### config.mk
export PLATFORM = asap7
export DESIGN_NAME = adder_entry_sequencer
export DESIGN_NICKNAME = d
export VERILOG_FILES = /design/src/rtl/adder_entry_sequencer.sv
export SDC_FILE = /design/constraint.sdc
export NUM_CORES = 1
export LEC_CHECK = 0
export ABC_CLOCK_PERIOD_IN_PS = 340
export BUFFER_PORTS_ARGS = -buffer_cell BUFx2_ASAP7_75t_R
export CAP_MARGIN = 20
export CELL_PAD_IN_SITES_DETAIL_PLACEMENT = 0
export CELL_PAD_IN_SITES_GLOBAL_PLACEMENT = 2
export CORE_ASPECT_RATIO = 0.7
export CORE_MARGIN = 1
export CORE_UTILIZATION = 38
export CORNER = BC
export DETAILED_ROUTE_END_ITERATION = 10
export PLACE_DENSITY = 0.86
export SYNTH_ARGS = -nofsm -noshare
export SYNTH_HDL_FRONTEND = slang
export SYNTH_SLANG_ARGS = --single-unit
### constraint.sdc
# times in ps, capacitances in fF
create_clock -name clk -period 340 [get_ports clk]
set_clock_uncertainty 10 [all_clocks]
set_input_delay 51 -clock clk [delete_from_list [all_inputs] [get_ports clk]]
set_output_delay 51 -clock clk [all_outputs]
set_load 2 [all_outputs]
### src/rtl/adder_entry_sequencer.sv
// Operand-entry and calculate sequencer for the 4-bit adder calculator.
// Registered digit codes and LED drive are derived from the next-state values, so they line up with state.
module adder_entry_sequencer #(
  parameter int unsigned SETTLE_CYC = 2,
  parameter logic [3:0]  DASH_CODE  = 4'd10
) (
  input  logic       clk,
  input  logic       rst,
  input  logic       key_a_p,
  input  logic       key_b_p,
  input  logic       key_cal_p,
  input  logic [3:0] sw_dig,
  input  logic [4:0] sum_in,
  output logic [3:0] op_a,
  output logic [3:0] op_b,
  output logic [3:0] dig_lt,
  output logic [3:0] dig_rt,
  output logic [2:0] led,
  output logic       busy,
  output logic       err
);

  localparam logic [3:0] CNT_LAST = 4'(SETTLE_CYC - 1);

  typedef enum logic [2:0] {IDLE, A_SET, B_SET, CALC, RESULT} state_t;

  state_t     state, state_nx;
  logic [3:0] op_a_nx, op_b_nx;
  logic [3:0] cnt, cnt_nx;
  logic [4:0] result, result_nx;
  logic       err_nx;
  logic [4:0] disp_val;
  logic       dash;
  logic [4:0] rem;
  logic [3:0] lt_nx, rt_nx;
  logic [2:0] led_nx;

  always_ff @(posedge clk or negedge rst) begin
    if (!rst) begin
      state  <= IDLE;
      op_a   <= '0;
      op_b   <= '0;
      result <= '0;
      cnt    <= '0;
      dig_lt <= DASH_CODE;
      dig_rt <= DASH_CODE;
      led    <= 3'b111;
      busy   <= 1'b0;
      err    <= 1'b0;
    end else begin
      state  <= state_nx;
      op_a   <= op_a_nx;
      op_b   <= op_b_nx;
      result <= result_nx;
      cnt    <= cnt_nx;
      dig_lt <= lt_nx;
      dig_rt <= rt_nx;
      led    <= led_nx;
      busy   <= (state_nx == CALC);
      err    <= err_nx;
    end
  end

  // Key priority a > b > cal; only the winning key can raise err.
  always_comb begin
    state_nx  = state;
    op_a_nx   = op_a;
    op_b_nx   = op_b;
    result_nx = result;
    cnt_nx    = cnt;
    err_nx    = 1'b0;
    case (state)
      CALC: begin
        if (key_a_p || key_b_p || key_cal_p) err_nx = 1'b1;
        if (cnt == CNT_LAST) begin
          result_nx = sum_in;
          state_nx  = RESULT;
        end else begin
          cnt_nx = cnt + 4'd1;
        end
      end
      default: begin
        if (key_a_p) begin
          op_a_nx  = sw_dig;
          state_nx = A_SET;
        end else if (key_b_p) begin
          if (state == A_SET || state == B_SET) begin
            op_b_nx  = sw_dig;
            state_nx = B_SET;
          end else begin
            err_nx = 1'b1;
          end
        end else if (key_cal_p) begin
          if (state == B_SET) begin
            cnt_nx   = '0;
            state_nx = CALC;
          end else begin
            err_nx = 1'b1;
          end
        end
      end
    endcase
  end

  always_comb begin
    disp_val = '0;
    dash     = 1'b0;
    led_nx   = 3'b111;
    case (state_nx)
      IDLE:    disp_val = {1'b0, sw_dig};
      A_SET:   begin disp_val = {1'b0, op_a_nx}; led_nx = 3'b110; end
      B_SET:   begin disp_val = {1'b0, op_b_nx}; led_nx = 3'b100; end
      RESULT:  begin disp_val = result_nx;       led_nx = 3'b011; end
      default: dash = 1'b1;
    endcase
  end

  // Compare/subtract binary->BCD; out-of-range sums saturate the units digit at 9.
  always_comb begin
    lt_nx = '0;
    rem   = disp_val;
    if (disp_val >= 5'd30) begin
      lt_nx = 4'd3;
      rem   = disp_val - 5'd30;
    end else if (disp_val >= 5'd20) begin
      lt_nx = 4'd2;
      rem   = disp_val - 5'd20;
    end else if (disp_val >= 5'd10) begin
      lt_nx = 4'd1;
      rem   = disp_val - 5'd10;
    end
    rt_nx = (rem > 5'd9) ? 4'd9 : rem[3:0];
    if (dash) begin
      lt_nx = DASH_CODE;
      rt_nx = DASH_CODE;
    end
  end

endmodule

* After elaboration in Yosys (flattened, before gate mapping)
Cells that the tools add are included.
** Word-level totals
- Input bits :: 14
- Output and inout bits :: 21
- Flip-flop bits (word level) :: 33
** Cells by class
- Equality and inequality tests :: 11
- Reduce and logical (&&, ||, !) cells :: 8
- Order comparisons :: 4
- $add $sub $neg :: 4
- Multiplexer cells :: 39
** Operator list (number)
- 2-to-1 mux 4 bit :: 15
- 2-to-1 mux 5 bit :: 5
- 2-to-1 mux 3 bit :: 7
- one-hot mux 5 bit (4 select lines) :: 1
- == test 3 x 2 -> 1 bit, second input constant :: 4
- >= comparator 5 bit, second input constant :: 2
- subtractor 5 bit, second input constant :: 2
- one-hot mux 3 bit (3 select lines) :: 1
- 2-to-1 mux 1 bit :: 8
- == test 3 x 1 -> 1 bit, second input constant :: 2
- >= comparator 5 x 4 -> 1 bit, second input constant :: 1
- > comparator 5 x 4 -> 1 bit, second input constant :: 1
- AND reduction 5 bit :: 1
- subtractor 5 x 4 -> 5 bit, second input constant :: 1
- adder 4 x 1 -> 4 bit, second input constant :: 1
- == test 4 x 1 -> 1 bit, second input constant :: 1
- 2-to-1 mux 2 bit :: 2
- inequality test 2 x 1 -> 1 bit, second input constant :: 2
- nonzero test 2 bit :: 2
- OR reduction 4 bit :: 1
- == test 3 bit, second input constant :: 1
- zero test 3 bit :: 1
- logical OR 1 bit :: 3
- inequality test 2 bit, second input constant :: 1

* Depth between registers and ports, before layout
Gate-level depths: netlist of run 1.
- Depth after elaboration :: 15
- Mapped depth :: 12

* Worst setup path before layout of run 1
OpenSTA, ideal clock, no wires.
- Kind :: register to register
- Start point :: register cnt[0]
- End point :: register dig_rt[1]
- Library setup time :: 15.3 ps
- Buffers on the path :: 1
- Cell stages (with the launch flop) :: 11
- Period minus slack after synthesis :: 262.3 ps
- Slack :: 77.7 ps
- Arrival time :: 236.9 ps
- Path through :: DFFASRHQNx1 INVx1 AND4x2 NAND2x2 NAND2x2 INVx4 OR3x1 BUFx6f OR5x1 OA211x2 AOI22x1
** Between the ends
- Longest elaborated chain between the ends :: 12
- Elaborated cells between the ends (all ways) :: 23
** RTL lines
- from (decl) :: line 29 : logic [3:0] cnt, cnt_nx;
- from (signal assigned) :: line 55 : cnt <= cnt_nx;
- == test 4 x 1 -> 1 bit (*) :: line 75 : if (cnt == CNT_LAST) begin
- 2-to-1 mux 3 bit :: line 75
- 2-to-1 mux 3 bit :: line 72 : case (state)
- == test 3 bit (tied with other cells) :: line 109 : case (state_nx)
- one-hot mux 5 bit (4 select lines) :: line 109
- subtractor 5 x 4 -> 5 bit / >= comparator 5 x 4 -> 1 bit (equally long branches) :: line 130, 128
- 2-to-1 mux 5 bit :: line 128 : end else if (disp_val >= 5'd10) begin
- 2-to-1 mux 5 bit :: line 125 : end else if (disp_val >= 5'd20) begin
- 2-to-1 mux 5 bit :: line 122 : if (disp_val >= 5'd30) begin
- > comparator 5 x 4 -> 1 bit :: line 132 : rt_nx = (rem > 5'd9) ? 4'd9 : rem[3:0];
- 2-to-1 mux 4 bit :: line 132
- 2-to-1 mux 4 bit (*) :: line 133 : if (dash) begin
- net rt_nx[1] :: line 35 : logic [3:0] lt_nx, rt_nx;
- to (signal assigned) :: line 57 : dig_rt <= rt_nx;
- to (decl) :: line 17 : output logic [3:0] dig_rt,
The timed path passes the listed nets; every way through them passes the cells marked *.
A chain may end at the register's enable or synchronous reset.

* Worst setup path after layout of run 1
- Start point :: register state[2]
- End point :: register dig_rt[3]
** Between the ends
- Longest elaborated chain between the ends :: 15
- Elaborated cells between the ends (all ways) :: 35
** RTL lines
- from (decl) :: line 27 : state_t state, state_nx;
- from (signal assigned) :: line 51 : state <= state_nx;
- == test 3 x 2 -> 1 bit / == test 3 x 1 -> 1 bit (equally long branches) :: line 87, 94
- 2-to-1 mux 3 bit / logical OR 1 bit (equally long branches) :: line 94, 87
- 2-to-1 mux 3 bit, on equally long branches :: line 93, 87
- 2-to-1 mux 3 bit :: line 86 : end else if (key_b_p) begin
- 2-to-1 mux 3 bit :: line 83 : if (key_a_p) begin
- 2-to-1 mux 3 bit :: line 72
- == test 3 bit (tied with other cells) :: line 109
- one-hot mux 5 bit (4 select lines) :: line 109
- subtractor 5 x 4 -> 5 bit / >= comparator 5 x 4 -> 1 bit (equally long branches) :: line 130, 128
- 2-to-1 mux 5 bit :: line 128
- 2-to-1 mux 5 bit :: line 125
- 2-to-1 mux 5 bit :: line 122
- > comparator 5 x 4 -> 1 bit :: line 132
- 2-to-1 mux 4 bit :: line 132
- 2-to-1 mux 4 bit (*) :: line 133
- net rt_nx[3] :: line 35
Marked as above.

==> impl_metrics.yaml, run 1 <==
power_and_ir_drop:
  power.static_leakage_uw: 0.0158
  irDropWorstVdd_uv: 5580
  comb_power_share_pct: 56.7
  pint_uw: 505
  clockPowerShare_pct: 11.4
  sequentialPowerShare_pct: 31.9
  power_density_relative_to_cell_area_nw_per_um2: 26200
  switching_part_of_the_total_pct: 41.2
  netSwitchingPower_uw: 354
finish:
  synthToLayoutAreaGrowth_pct: 17.8
  multi_input_logic_area_sq_um: 12.7
  antennaDiodeCount: 0
  layout-drive-gt1-share_pct: 33.0
  sequential_cell_area_sq_um: 12.1
  count_of_filler_cells_inserted_in_the_layout: 403
  fin_nets: 274
cts:
  max-clock-path-buffers: 2
  cts-htree-levels: 2
  cts_root_buf: "BUFx2_ASAP7_75t_R"
  worst_skew_pair.late_latency_ps: 38
  post-cts-setup-buffer-count: 0
  cts.sink_count: 32
  tritoncts: "built"
  cts_hold_repair.buffers: 0
  number_of_instances_resized_during_post_cts_repair: 0
  clk_pin_slew_worst_paths_ps: 25
  cts_inserted_buffers: 5
setup_path:
  r2r-start: "state[2]"
  worstSetupPathType: "flop to flop"
  critical-path-slowest-cell: "DFFASRHQNx1_ASAP7_75t_R"
  crit_path_start: "state[2]"
  worstPathBufferInverterCount: 1
  endpoint_kind: "flop"
  cp_cell_sequence: "INVx1 > OR3x1 > OA21x2 > AO221x1 > OR3x1 > NOR3x1 > AO221x1"
  worst-path-max-fanout: 10
  start_kind: "flop"
  critPathArrivalTime_ps: 310
  critPathTopFamily: "simple AND/OR/NAND/NOR gates"
  critPathRequiredTime_ps: 354
  worst_path_largest_cell_delay_ps: 67
synth:
  synth.avg_cell_area_sq_um: 0.140
  ys_warn_count: 1
  synth-seq-area-share_pct: 43.6
  synth_area_leaders: "DFFASRHQNx1_ASAP7_75t_R (44%), OA21x2_ASAP7_75t_R (5.5%), INVx1_ASAP7_75t_R (5.2%), OR3x1_ASAP7_75t_R (4.1%), NOR2x1_ASAP7_75t_R (3.5%)"
  async_flop_share_pct: 100
  synth_common_cells: "INVx1_ASAP7_75t_R (33), DFFASRHQNx1_ASAP7_75t_R (32), OA21x2_ASAP7_75t_R (15)"
  number_of_unique_standard_cell_types_used_by_synthesis: 41
  post-synth-top-count-cell: "INVx1_ASAP7_75t_R"
  postSynth.topFlopCell: "DFFASRHQNx1_ASAP7_75t_R"
  synthCells: 199
  flip_flop_and_latch_count_after_synthesis: 32
  synth_top_area_share_pct: 43.6
  netlist_area_sq_um: 27.8
  yosysTopAreaCell: "DFFASRHQNx1_ASAP7_75t_R"
sta:
  hold-worst-slack_ps: 16.6
  max_slew_margin_pct: 64.5
  hold_violation_total_from_the_final_report: 0
  grt_setup_unrepaired: "false"
  fin_tns_setup_ps: 0
  maxSlewViolCount: 0
  fmax_mhz: 3380
  period_share_pct: 87.1
  finalSetupViolations: 0
  worstMarginPinSlew_ps: 114
  fin_crit_ps: 296
worst_hold_path:
  min_path_type: "primary input to flop"
  hold_path.startpoint: "sum_in[0]"
global_route:
  grt_first_pass_wirelength_microns: 849
  groute.usage.overall_pct: 5.88
  grt_max_degree: 33
  grt_pass1_vias: 1777
  grt.overflow.total: 0
placed_design:
  placement.io_buffers: 33
  place_hpwl_microns: 401
  gp_congestion: 0.525
floorplanning:
  rows: 26
  die_x_microns: 12.2
  total_die_area_sq_um: 112
  floorplan.initialDensity_pct: 39.0
  io-pin-count: 35
  floorplan.core_area_sq_um: 71.3
  die_y_microns: 9.16
route:
  drtPass1Iterations: 2
  first_drt_iteration_drcs: 41
  detail_route.wl_per_cell_microns: 1.70
  route.antenna.remaining_nets: 0
  wl_microns: 531
  vias: 2000
  avgViaCountPerCell: 6.39
  remaining_drc_errors: 0
run:
  maxCapViolCount: 0
run_status:
  outcome: "completed"
cell families after synthesis:
group | share of synthesized area, %
AOI/OAI and AO/OA | 18.4
xor gates and xnor gates | 1.78
adders and majority gates | 0.943
buffers and inverters | 10.5
DFF | 43.6
other | 0.314
and+or+nand+nor | 24.4
path summary, 6_finish.rpt:
kind | endpoint | slack [ps] | cells past startpoint
setup / recovery | dig_rt[3] | 44 | 7
max in group asynchronous | dig_rt[1] | 253 | 1
hold / removal | result[0] | 17 | 2
min in group asynchronous | dig_lt[0] | 21 | 1
setup reg to reg | dig_rt[3] | 44 | 7
hold reg to reg | op_a[1] | 31 | 1
worst reg2reg max path, stage by stage (launching register included):
cell and delay, ps:
DFFASRHQNx1_ASAP7_75t_R 67, INVx1_ASAP7_75t_R 18, OR3x1_ASAP7_75t_R 48, OA21x2_ASAP7_75t_R 30, AO221x1_ASAP7_75t_R 29, OR3x1_ASAP7_75t_R 40, NOR3x1_ASAP7_75t_R 17, AO221x1_ASAP7_75t_R 24
placed cells by master, fill, tap and decap left out, types with 4 or more instances in the layout:
master	instances
DFFASRHQNx1_ASAP7_75t_R	32
AO221x1_ASAP7_75t_R	4
OR2x2_ASAP7_75t_R	6
TIEHIx1_ASAP7_75t_R	32
INVx1_ASAP7_75t_R	33
AND2x2_ASAP7_75t_R	5
AND3x1_ASAP7_75t_R	6
NAND2x1_ASAP7_75t_R	6
OR3x1_ASAP7_75t_R	13
AO21x1_ASAP7_75t_R	10
OA21x2_ASAP7_75t_R	15
AOI22x1_ASAP7_75t_R	4
BUFx2_ASAP7_75t_R	38
NOR2x1_ASAP7_75t_R	11
AND4x1_ASAP7_75t_R	7
per-stage QoR:
step	total power [uW]	cell area (sq um)	instances	worst slack [ps]	utilization, %
2_1_floorplan	713	29.2	230	77.7	-
3_3_place_gp	767	32.0	305	41.6	44.9
3_5_place_dp	767	32.0	305	37.4	44.9
4_1_cts	863	32.8	313	45.7	46.0
5_1_grt	891	32.8	313	36.0	46.0
6_report	859	32.8	313	44.0	46.0
power groups by stage:
stage / sequential, uW / clock, uW / combinational, uW
global placement: 279 / 0 / 489
CTS: 274 / 99.6 / 489
global route: 278 / 103 / 510
detailed placement: 279 / 0 / 488
finish: 274 / 98.1 / 487
floorplan: 261 / 0 / 451
metal layers:
| metal | up-vias | global-route usage, % | wire length, microns |
|---|---|---|---|
| M1 | 758 | - | - |
| M2 | 1077 | 15.0 | 229 |
| M3 | 141 | 9.92 | 227 |
| M4 | 24 | 2.32 | 57 |
| M5 | 0 | 1.77 | 16 |
| M6 | 0 | 0 | 0 |
| M7 | - | 0 | 0 |
area by class of cell:
type	instances	area share [%]
Timing Repair Buffer	34	7.61
Clock buffer	7	2.18
Inverter	37	5.29
Tap cell	52	4.63
Sequential cell	32	37.0
Tie cell	33	4.40
Clock inverter	1	0.222
Multi-Input combinational cell	117	38.7
registers in the layout, summed over array words and instances, names as in the netlist:
name and count:
result 5, cnt 4, dig_rt 4, op_a 4, op_b 4, dig_lt 3
led 3, state 3, busy 1, err 1
Note: power is estimated with default switching activity, not from simulation.
==> run 2: changes to the inputs <==
==> config.mk (replaced) <==
export PLATFORM = asap7
export DESIGN_NAME = adder_entry_sequencer
export DESIGN_NICKNAME = d
export VERILOG_FILES = /design/src/rtl/adder_entry_sequencer.sv
export SDC_FILE = /design/constraint.sdc
export NUM_CORES = 1
export LEC_CHECK = 0
export ABC_AREA = 1
export ABC_CLOCK_PERIOD_IN_PS = 380
export BUFFER_PORTS_ARGS = -buffer_cell BUFx2_ASAP7_75t_R
export CAP_MARGIN = 20
export CELL_PAD_IN_SITES_DETAIL_PLACEMENT = 0
export CELL_PAD_IN_SITES_GLOBAL_PLACEMENT = 2
export CORE_ASPECT_RATIO = 0.7
export CORE_MARGIN = 1
export CORE_UTILIZATION = 41
export CORNER = BC
export DETAILED_ROUTE_END_ITERATION = 10
export PLACE_DENSITY = 0.9
export SYNTH_ARGS = -nofsm -noshare
export SYNTH_HDL_FRONTEND = slang
export SYNTH_SLANG_ARGS = --single-unit
==> constraint.sdc (replaced) <==
# times in ps, capacitances in fF
create_clock -name clk -period 380 [get_ports clk]
set_clock_uncertainty 10 [all_clocks]
set_input_delay 57 -clock clk [delete_from_list [all_inputs] [get_ports clk]]
set_output_delay 57 -clock clk [all_outputs]
set_load 2 [all_outputs]
==> run 2 against run 1 <==
  * Via count grew 3.1%
  * Design area grew 13%
  * Sequential share of layout area shrank 4.3 points
  * Register-to-register slack is essentially flat
  * Non-clock buffer count is the same
  * Total power grew 4.3%
  * Sequential cell count is the same
  * Critical path type unchanged
  * Critical endpoint is now dig_rt[1]
==> impl_metrics.yaml, run 2 <==
run_status:
  outcome: "completed"
global_route:
  grt_pass1_vias: 1919
  groute.usage.overall_pct: 6.07
  grt_util_m2_pct: 15.3
  grt_util_m4_pct: 2.08
  grt.overflow.total: 0
  global_route.peak_usage_layer: "M2"
  use_m3_pct: 10.3
  grt_max_degree: 33
  grt_first_pass_wirelength_microns: 916
cts:
  cts_root_buf: "BUFx2_ASAP7_75t_R"
  cts_inserted_buffers: 5
  post-cts-setup-buffer-count: 0
  tritoncts: "built"
  cts_hold_repair.buffers: 0
  max-clock-path-buffers: 2
  cts.sink_count: 32
  cts-htree-levels: 2
  worst_skew_pair.late_latency_ps: 37
  number_of_instances_resized_during_post_cts_repair: 0
  clk_pin_slew_worst_paths_ps: 22
finish:
  layout-drive-gt1-share_pct: 26.9
  layout_commonest_cell: "INVx1_ASAP7_75t_R"
  post-route-cell-area_sq_um: 37.1
  largest-register: "result"
  fin_nets: 315
  largest_register_ff_count: 5
  synthToLayoutAreaGrowth_pct: 15.4
  mostFrequentLayoutCells: "INVx1_ASAP7_75t_R (45), BUFx2_ASAP7_75t_R (39), DFFASRHQNx1_ASAP7_75t_R (32), TIEHIx1_ASAP7_75t_R (32), NAND2x1_ASAP7_75t_R (25)"
  final_core_utilization_pct: 48.3
  antennaDiodeCount: 0
power_and_ir_drop:
  clockPowerShare_pct: 9.1
  power.static_leakage_uw: 0.0178
  comb_power_share_pct: 63.4
  power_uw: 896
  pint_uw: 452
  irDropWorstVdd_uv: 5700
  power_density_relative_to_cell_area_nw_per_um2: 24200
  sequentialPowerShare_pct: 27.5
  netSwitchingPower_uw: 444
  switching_part_of_the_total_pct: 49.5
setup_path:
  worst_path_largest_cell_delay_ps: 81
  start_kind: "flop"
  critPathArrivalTime_ps: 352
  critical-path-slowest-cell: "DFFASRHQNx1_ASAP7_75t_R"
  endpoint_kind: "flop"
  cp_cell_sequence: "OAI21x1 > OAI21x1 > NOR2x2 > NOR2x2 > NAND2x2 > OAI21x1 > INVx2 > NAND2x1 > OAI21x1 > OAI21x1 > INVx2 > NAND2x2 > NAND2x2"
  cp_common_cell: "OAI21x1_ASAP7_75t_R"
  critPathRequiredTime_ps: 395
  worst-path-max-fanout: 7
  critPathTopFamily: "compound AO/OA/AOI/OAI gates"
  worstPathBufferInverterCount: 2
  worstSetupPathType: "flop to flop"
sta:
  finalSetupViolations: 0
  fmax_mhz: 2960
  max_slew_margin_pct: 63.3
  hold_violation_total_from_the_final_report: 0
  period_share_pct: 88.8
  grt_setup_unrepaired: "false"
  worstMarginPinSlew_ps: 118
  fin_tns_setup_ps: 0
  fin_crit_ps: 337
  maxSlewViolCount: 0
floorplanning:
  floorplan.initialDensity_pct: 41.9
  io-pin-count: 35
  total_die_area_sq_um: 118
  die_x_microns: 12.6
  rows: 27
  floorplan.core_area_sq_um: 76.8
  die_y_microns: 9.41
synth:
  post-synth-top-count-cell: "INVx1_ASAP7_75t_R"
  yosysTopAreaCell: "DFFASRHQNx1_ASAP7_75t_R"
  async_flop_share_pct: 100
  synth-seq-area-share_pct: 37.7
  synth_top_area_share_pct: 37.7
  ys_warn_count: 1
  number_of_unique_standard_cell_types_used_by_synthesis: 34
  netlist_area_sq_um: 32.1
  flip_flop_and_latch_count_after_synthesis: 32
  synthCells: 239
  synth.avg_cell_area_sq_um: 0.135
  synth_common_cells: "INVx1_ASAP7_75t_R (45), DFFASRHQNx1_ASAP7_75t_R (32), NAND2x1_ASAP7_75t_R (25)"
  synth_area_leaders: "DFFASRHQNx1_ASAP7_75t_R (38%), NAND2x1_ASAP7_75t_R (6.8%), NAND3x1_ASAP7_75t_R (6.5%), NOR2x1_ASAP7_75t_R (6.3%), OAI21x1_ASAP7_75t_R (6.2%)"
  postSynth.topFlopCell: "DFFASRHQNx1_ASAP7_75t_R"
route:
  detail_route.wl_per_cell_microns: 1.59
  remaining_drc_errors: 0
  avgViaCountPerCell: 5.81
  first_drt_iteration_drcs: 32
  wl_microns: 563
  route.antenna.remaining_nets: 0
  drtPass1Iterations: 4
  vias: 2062
run:
  maxCapViolCount: 0
placed_design:
  gp_congestion: 0.526
  placement.io_buffers: 33
  place_hpwl_microns: 455
  post_dp_cell_area_sq_um: 36.4
worst_hold_path:
  min_path_type: "primary input to flop"
-- run 2: changes by cell type after synthesis, sizes merged, moves of 4 or more --
cell / previous run / this run
AOI21: 1 / 10
OAI21: 1 / 17
OR2: 6 / 1
INV: 37 / 54
NAND3: 1 / 15
OR3: 14 / 1
NOR2: 11 / 29
NAND2: 8 / 31
OR4: 4 / 0
AND4: 8 / 1
OA21: 15 / 6
-- run 2: per-layer routing --
layer  vias to the layer above  wire length [microns]
M1                         821                      -
M4                          17                     51
M3                          97                    235
M5                           0                     16
M6                           0                      0
M2                        1127                    259
M7                           -                      0
-- run 2: worst reg2reg max path, stage by stage, from the launching register on --
cell and delay (ps):
DFFASRHQNx1_ASAP7_75t_R 81, OAI21x1_ASAP7_75t_R 54, OAI21x1_ASAP7_75t_R 23, NOR2x2_ASAP7_75t_R 18, NOR2x2_ASAP7_75t_R 22, NAND2x2_ASAP7_75t_R 22
OAI21x1_ASAP7_75t_R 18, INVx2_ASAP7_75t_R 9, NAND2x1_ASAP7_75t_R 9, OAI21x1_ASAP7_75t_R 16, OAI21x1_ASAP7_75t_R 15, INVx2_ASAP7_75t_R 12
NAND2x2_ASAP7_75t_R 8, NAND2x2_ASAP7_75t_R 9
-- run 2: path summary, 6_finish.rpt --
| path | start | end | slack, ps | depth (start not counted) |
|---|---|---|---|---|
| worst max-delay path | state[0] | dig_rt[1] | 43 | 13 |
| worst min-delay path | sum_in[0] | result[0] | 24 | 2 |
| worst max register to register | state[0] | dig_rt[1] | 43 | 13 |
| worst min register to register | op_a[1] | op_a[1] | 35 | 1 |
| max in group asynchronous | rst | led[2] | 281 | 1 |
| min in group asynchronous | rst | dig_lt[0] | 27 | 1 |
-- run 2: cells by family (layout without fill, tap and decap cells) --
family,Yosys count,count (layout),share of synthesized area [%]
simple gates,89,89,31.9
buf+inv,64,95,11.7
compound gates,51,51,17.8
flops,32,32,37.7
other cells,2,33,0.272
xor+xnor,1,1,0.544
-- run 2: area by class of cell --
cell class	instances	area [sq um]
Fill cell	427	39.7
Tap cell	54	1.57
Sequential cell	32	12.1
Timing Repair Buffer	34	2.49
Clock buffer	7	0.671
Tie cell	33	1.44
Inverter	54	2.62
Multi-Input combinational cell	141	16.2
-- run 2: per-stage QoR --
| stage | hold WS [ps] | worst slack, ps | cells |
|---|---|---|---|
| after floorplan | 21.2 | 91.1 | 270 |
| after detailed placement | 35.0 | 47.9 | 348 |
| final | 24.0 | 42.6 | 355 |
| after global placement | 35.0 | 47.1 | 348 |
| after global routing | 22.2 | 31.1 | 355 |
| after CTS | 23.1 | 44.0 | 355 |
-- run 2: power groups by stage --
stage	clock network [uW]	registers (uW)	logic, uW
floorplan	0	235	526
global placement	0	250	570
detailed placement	0	251	570
CTS	82.2	247	572
global route	85.6	250	596
finish	81.2	247	568
==> run 3: changes to the inputs <==
--- a/config.mk
+++ b/config.mk
@@ -17,6 +17,7 @@
 export CORNER = BC
 export DETAILED_ROUTE_END_ITERATION = 10
 export PLACE_DENSITY = 0.9
+export RECOVER_POWER = 100
 export SYNTH_ARGS = -nofsm -noshare
 export SYNTH_HDL_FRONTEND = slang
 export SYNTH_SLANG_ARGS = --single-unit
==> run 3 against run 2 <==
  * Worst hold slack worse by 0.28 ps
  * Via count is 0.82% higher
  * Clock power hardly changed
  * Cell count stayed put
  * Total power is 2.2% lower
  * Highest routed layer unchanged
  * Global-route usage stayed put
  * Largest cell class unchanged
  * Sequential cell count stayed put
  * First-iteration DRC count is 25% higher
  * Critical endpoint unchanged
==> impl_metrics.yaml, run 3 (synthesized netlist as in run 2, its figures left out) <==
worst_hold_path:
  holdPathEnd: "result[0]"
  min_path_type: "primary input to flop"
  hold-path-cell-count: 2
  hold_path.startpoint: "sum_in[0]"
sta:
  fmax_mhz: 2860
  max_slew_margin_pct: 63.5
  fin_tns_setup_ps: 0
  worstMarginPinSlew_ps: 117
  worst_slack_ps: 30.0
  finalSetupViolations: 0
  period_share_pct: 92.1
  grt_setup_unrepaired: "false"
  hold_violation_total_from_the_final_report: 0
  maxSlewViolCount: 0
  hold-worst-slack_ps: 23.7
  fin_crit_ps: 350
floorplanning:
  total_die_area_sq_um: 118
  floorplan.initialDensity_pct: 41.9
  floorplan.core_area_sq_um: 76.8
  die_y_microns: 9.41
  die_x_microns: 12.6
  io-pin-count: 35
  rows: 27
power_and_ir_drop:
  power.static_leakage_uw: 0.0173
  irDropWorstVdd_uv: 5800
  power_uw: 877
  power_density_relative_to_cell_area_nw_per_um2: 24000
finish:
  fin_nets: 315
  mostFrequentLayoutCells: "INVx1_ASAP7_75t_R (47), BUFx2_ASAP7_75t_R (40), DFFASRHQNx1_ASAP7_75t_R (32), TIEHIx1_ASAP7_75t_R (32), NOR2x1_ASAP7_75t_R (27)"
  antennaDiodeCount: 0
  largest-register: "result"
  multi_input_logic_area_sq_um: 15.7
  synthToLayoutAreaGrowth_pct: 13.7
  sequential_cell_area_sq_um: 12.1
  finish.cell_count_without_fillers: 355
  largest_register_ff_count: 5
  count_of_filler_cells_inserted_in_the_layout: 432
  layout-drive-gt1-share_pct: 24.3
  layout_commonest_cell: "INVx1_ASAP7_75t_R"
setup_path:
  critPathArrivalTime_ps: 364
  r2r.worst_path.cells: 13
  start_kind: "flop"
  worstSetupPathType: "flop to flop"
  critPathRequiredTime_ps: 394
  r2r-start: "state[0]"
  worst-path-max-fanout: 7
  crit-reg2reg-capture: "dig_rt[1]"
  endpoint_kind: "flop"
  timing.reg2reg.setup_slack_ps: 30
cts:
  clk_pin_slew_worst_paths_ps: 22
  post-cts-setup-buffer-count: 0
  number_of_instances_resized_during_post_cts_repair: 0
  max-clock-path-buffers: 2
  cts_inserted_buffers: 5
  worst_skew_pair.late_latency_ps: 37
  cts-htree-levels: 2
  cts.sink_count: 32
  tritoncts: "built"
  cts_root_buf: "BUFx2_ASAP7_75t_R"
  cts_hold_repair.buffers: 0
global_route:
  grt_pass1_vias: 1919
  grt_max_degree: 33
  grt_first_pass_wirelength_microns: 916
  grt.overflow.total: 0
  groute.usage.overall_pct: 6.07
placed_design:
  placement.io_buffers: 33
  dp.cells: 348
  post-place-ws_ps: 47.9
  place_hpwl_microns: 455
  gp_congestion: 0.526
run:
  maxCapViolCount: 0
route:
  avgViaCountPerCell: 5.86
  route.antenna.remaining_nets: 0
  drtPass1Iterations: 3
  remaining_drc_errors: 0
  detail_route.wl_per_cell_microns: 1.59
  wl_microns: 564
  first_drt_iteration_drcs: 40
  vias: 2079
run_status:
  outcome: "completed"
==> run 3: cell count changes in the layout (fill, tap and decap cells not counted), moves of 2 or more <==
cell / delta
NOR2x2_ASAP7_75t_R: -4
NOR2x1_ASAP7_75t_R: +4
INVx2_ASAP7_75t_R: -2
INVx1_ASAP7_75t_R: +2
==> run 3: final cells by class <==
type                            instances  area share [%]
Multi-Input combinational cell        141            42.9
Sequential cell                        32            33.2
Inverter                               54            7.10
Timing Repair Buffer                   34            6.78
Tap cell                               54            4.31
Tie cell                               33            3.95
Clock buffer                            7            1.83
==> run 3: worst max-delay path by stage <==
stage              from   endpoint  slack, ps  depth (start not counted)
2_1_floorplan  state[1]  dig_rt[1]         91                         13
3_3_place_gp   state[0]  dig_rt[1]         47                         13
3_5_place_dp   state[0]  dig_rt[1]         48                         13
4_1_cts        state[0]  dig_rt[1]         44                         13
5_1_grt        state[0]  dig_rt[1]         19                         13
6_report       state[0]  dig_rt[1]         30                         13
==> run 3: critical path, cell delays in order, from the launching register on <==
cell                     delay [ps]
DFFASRHQNx1_ASAP7_75t_R          78
OAI21x1_ASAP7_75t_R              51
OAI21x1_ASAP7_75t_R              17
NOR2x1_ASAP7_75t_R               21
NOR2x1_ASAP7_75t_R               34
NAND2x2_ASAP7_75t_R              27
OAI21x1_ASAP7_75t_R              18
INVx2_ASAP7_75t_R                 8
NAND2x1_ASAP7_75t_R               9
OAI21x1_ASAP7_75t_R              16
OAI21x1_ASAP7_75t_R              15
INVx2_ASAP7_75t_R                12
NAND2x2_ASAP7_75t_R               8
NAND2x2_ASAP7_75t_R               9
==> run 3: metrics by stage <==
stage,instance area [sq um],utilization (%)
final,36.6,47.6
after global placement,36.4,47.5
after CTS,37.1,48.3
after global routing,36.6,47.6
after floorplan,33.5,-
after detailed placement,36.4,47.5
==> run 3: power by group <==
group / total (uW) / internal [uW] / switching [uW]
Combinational: 552 / 205 / 347
Clock: 80.9 / 38.8 / 42.1
Sequential: 244 / 203 / 41.4
Total: 877 / 446 / 431
==> run 3: per-layer routing <==
| layer | GRT usage [%] | wire, microns |
|---|---|---|
| M2 | 15.3 | 262 |
| M4 | 2.08 | 49 |
| M6 | 0 | 0 |
| M5 | 2.07 | 17 |
| M3 | 10.3 | 234 |
| M7 | 0 | 0 |
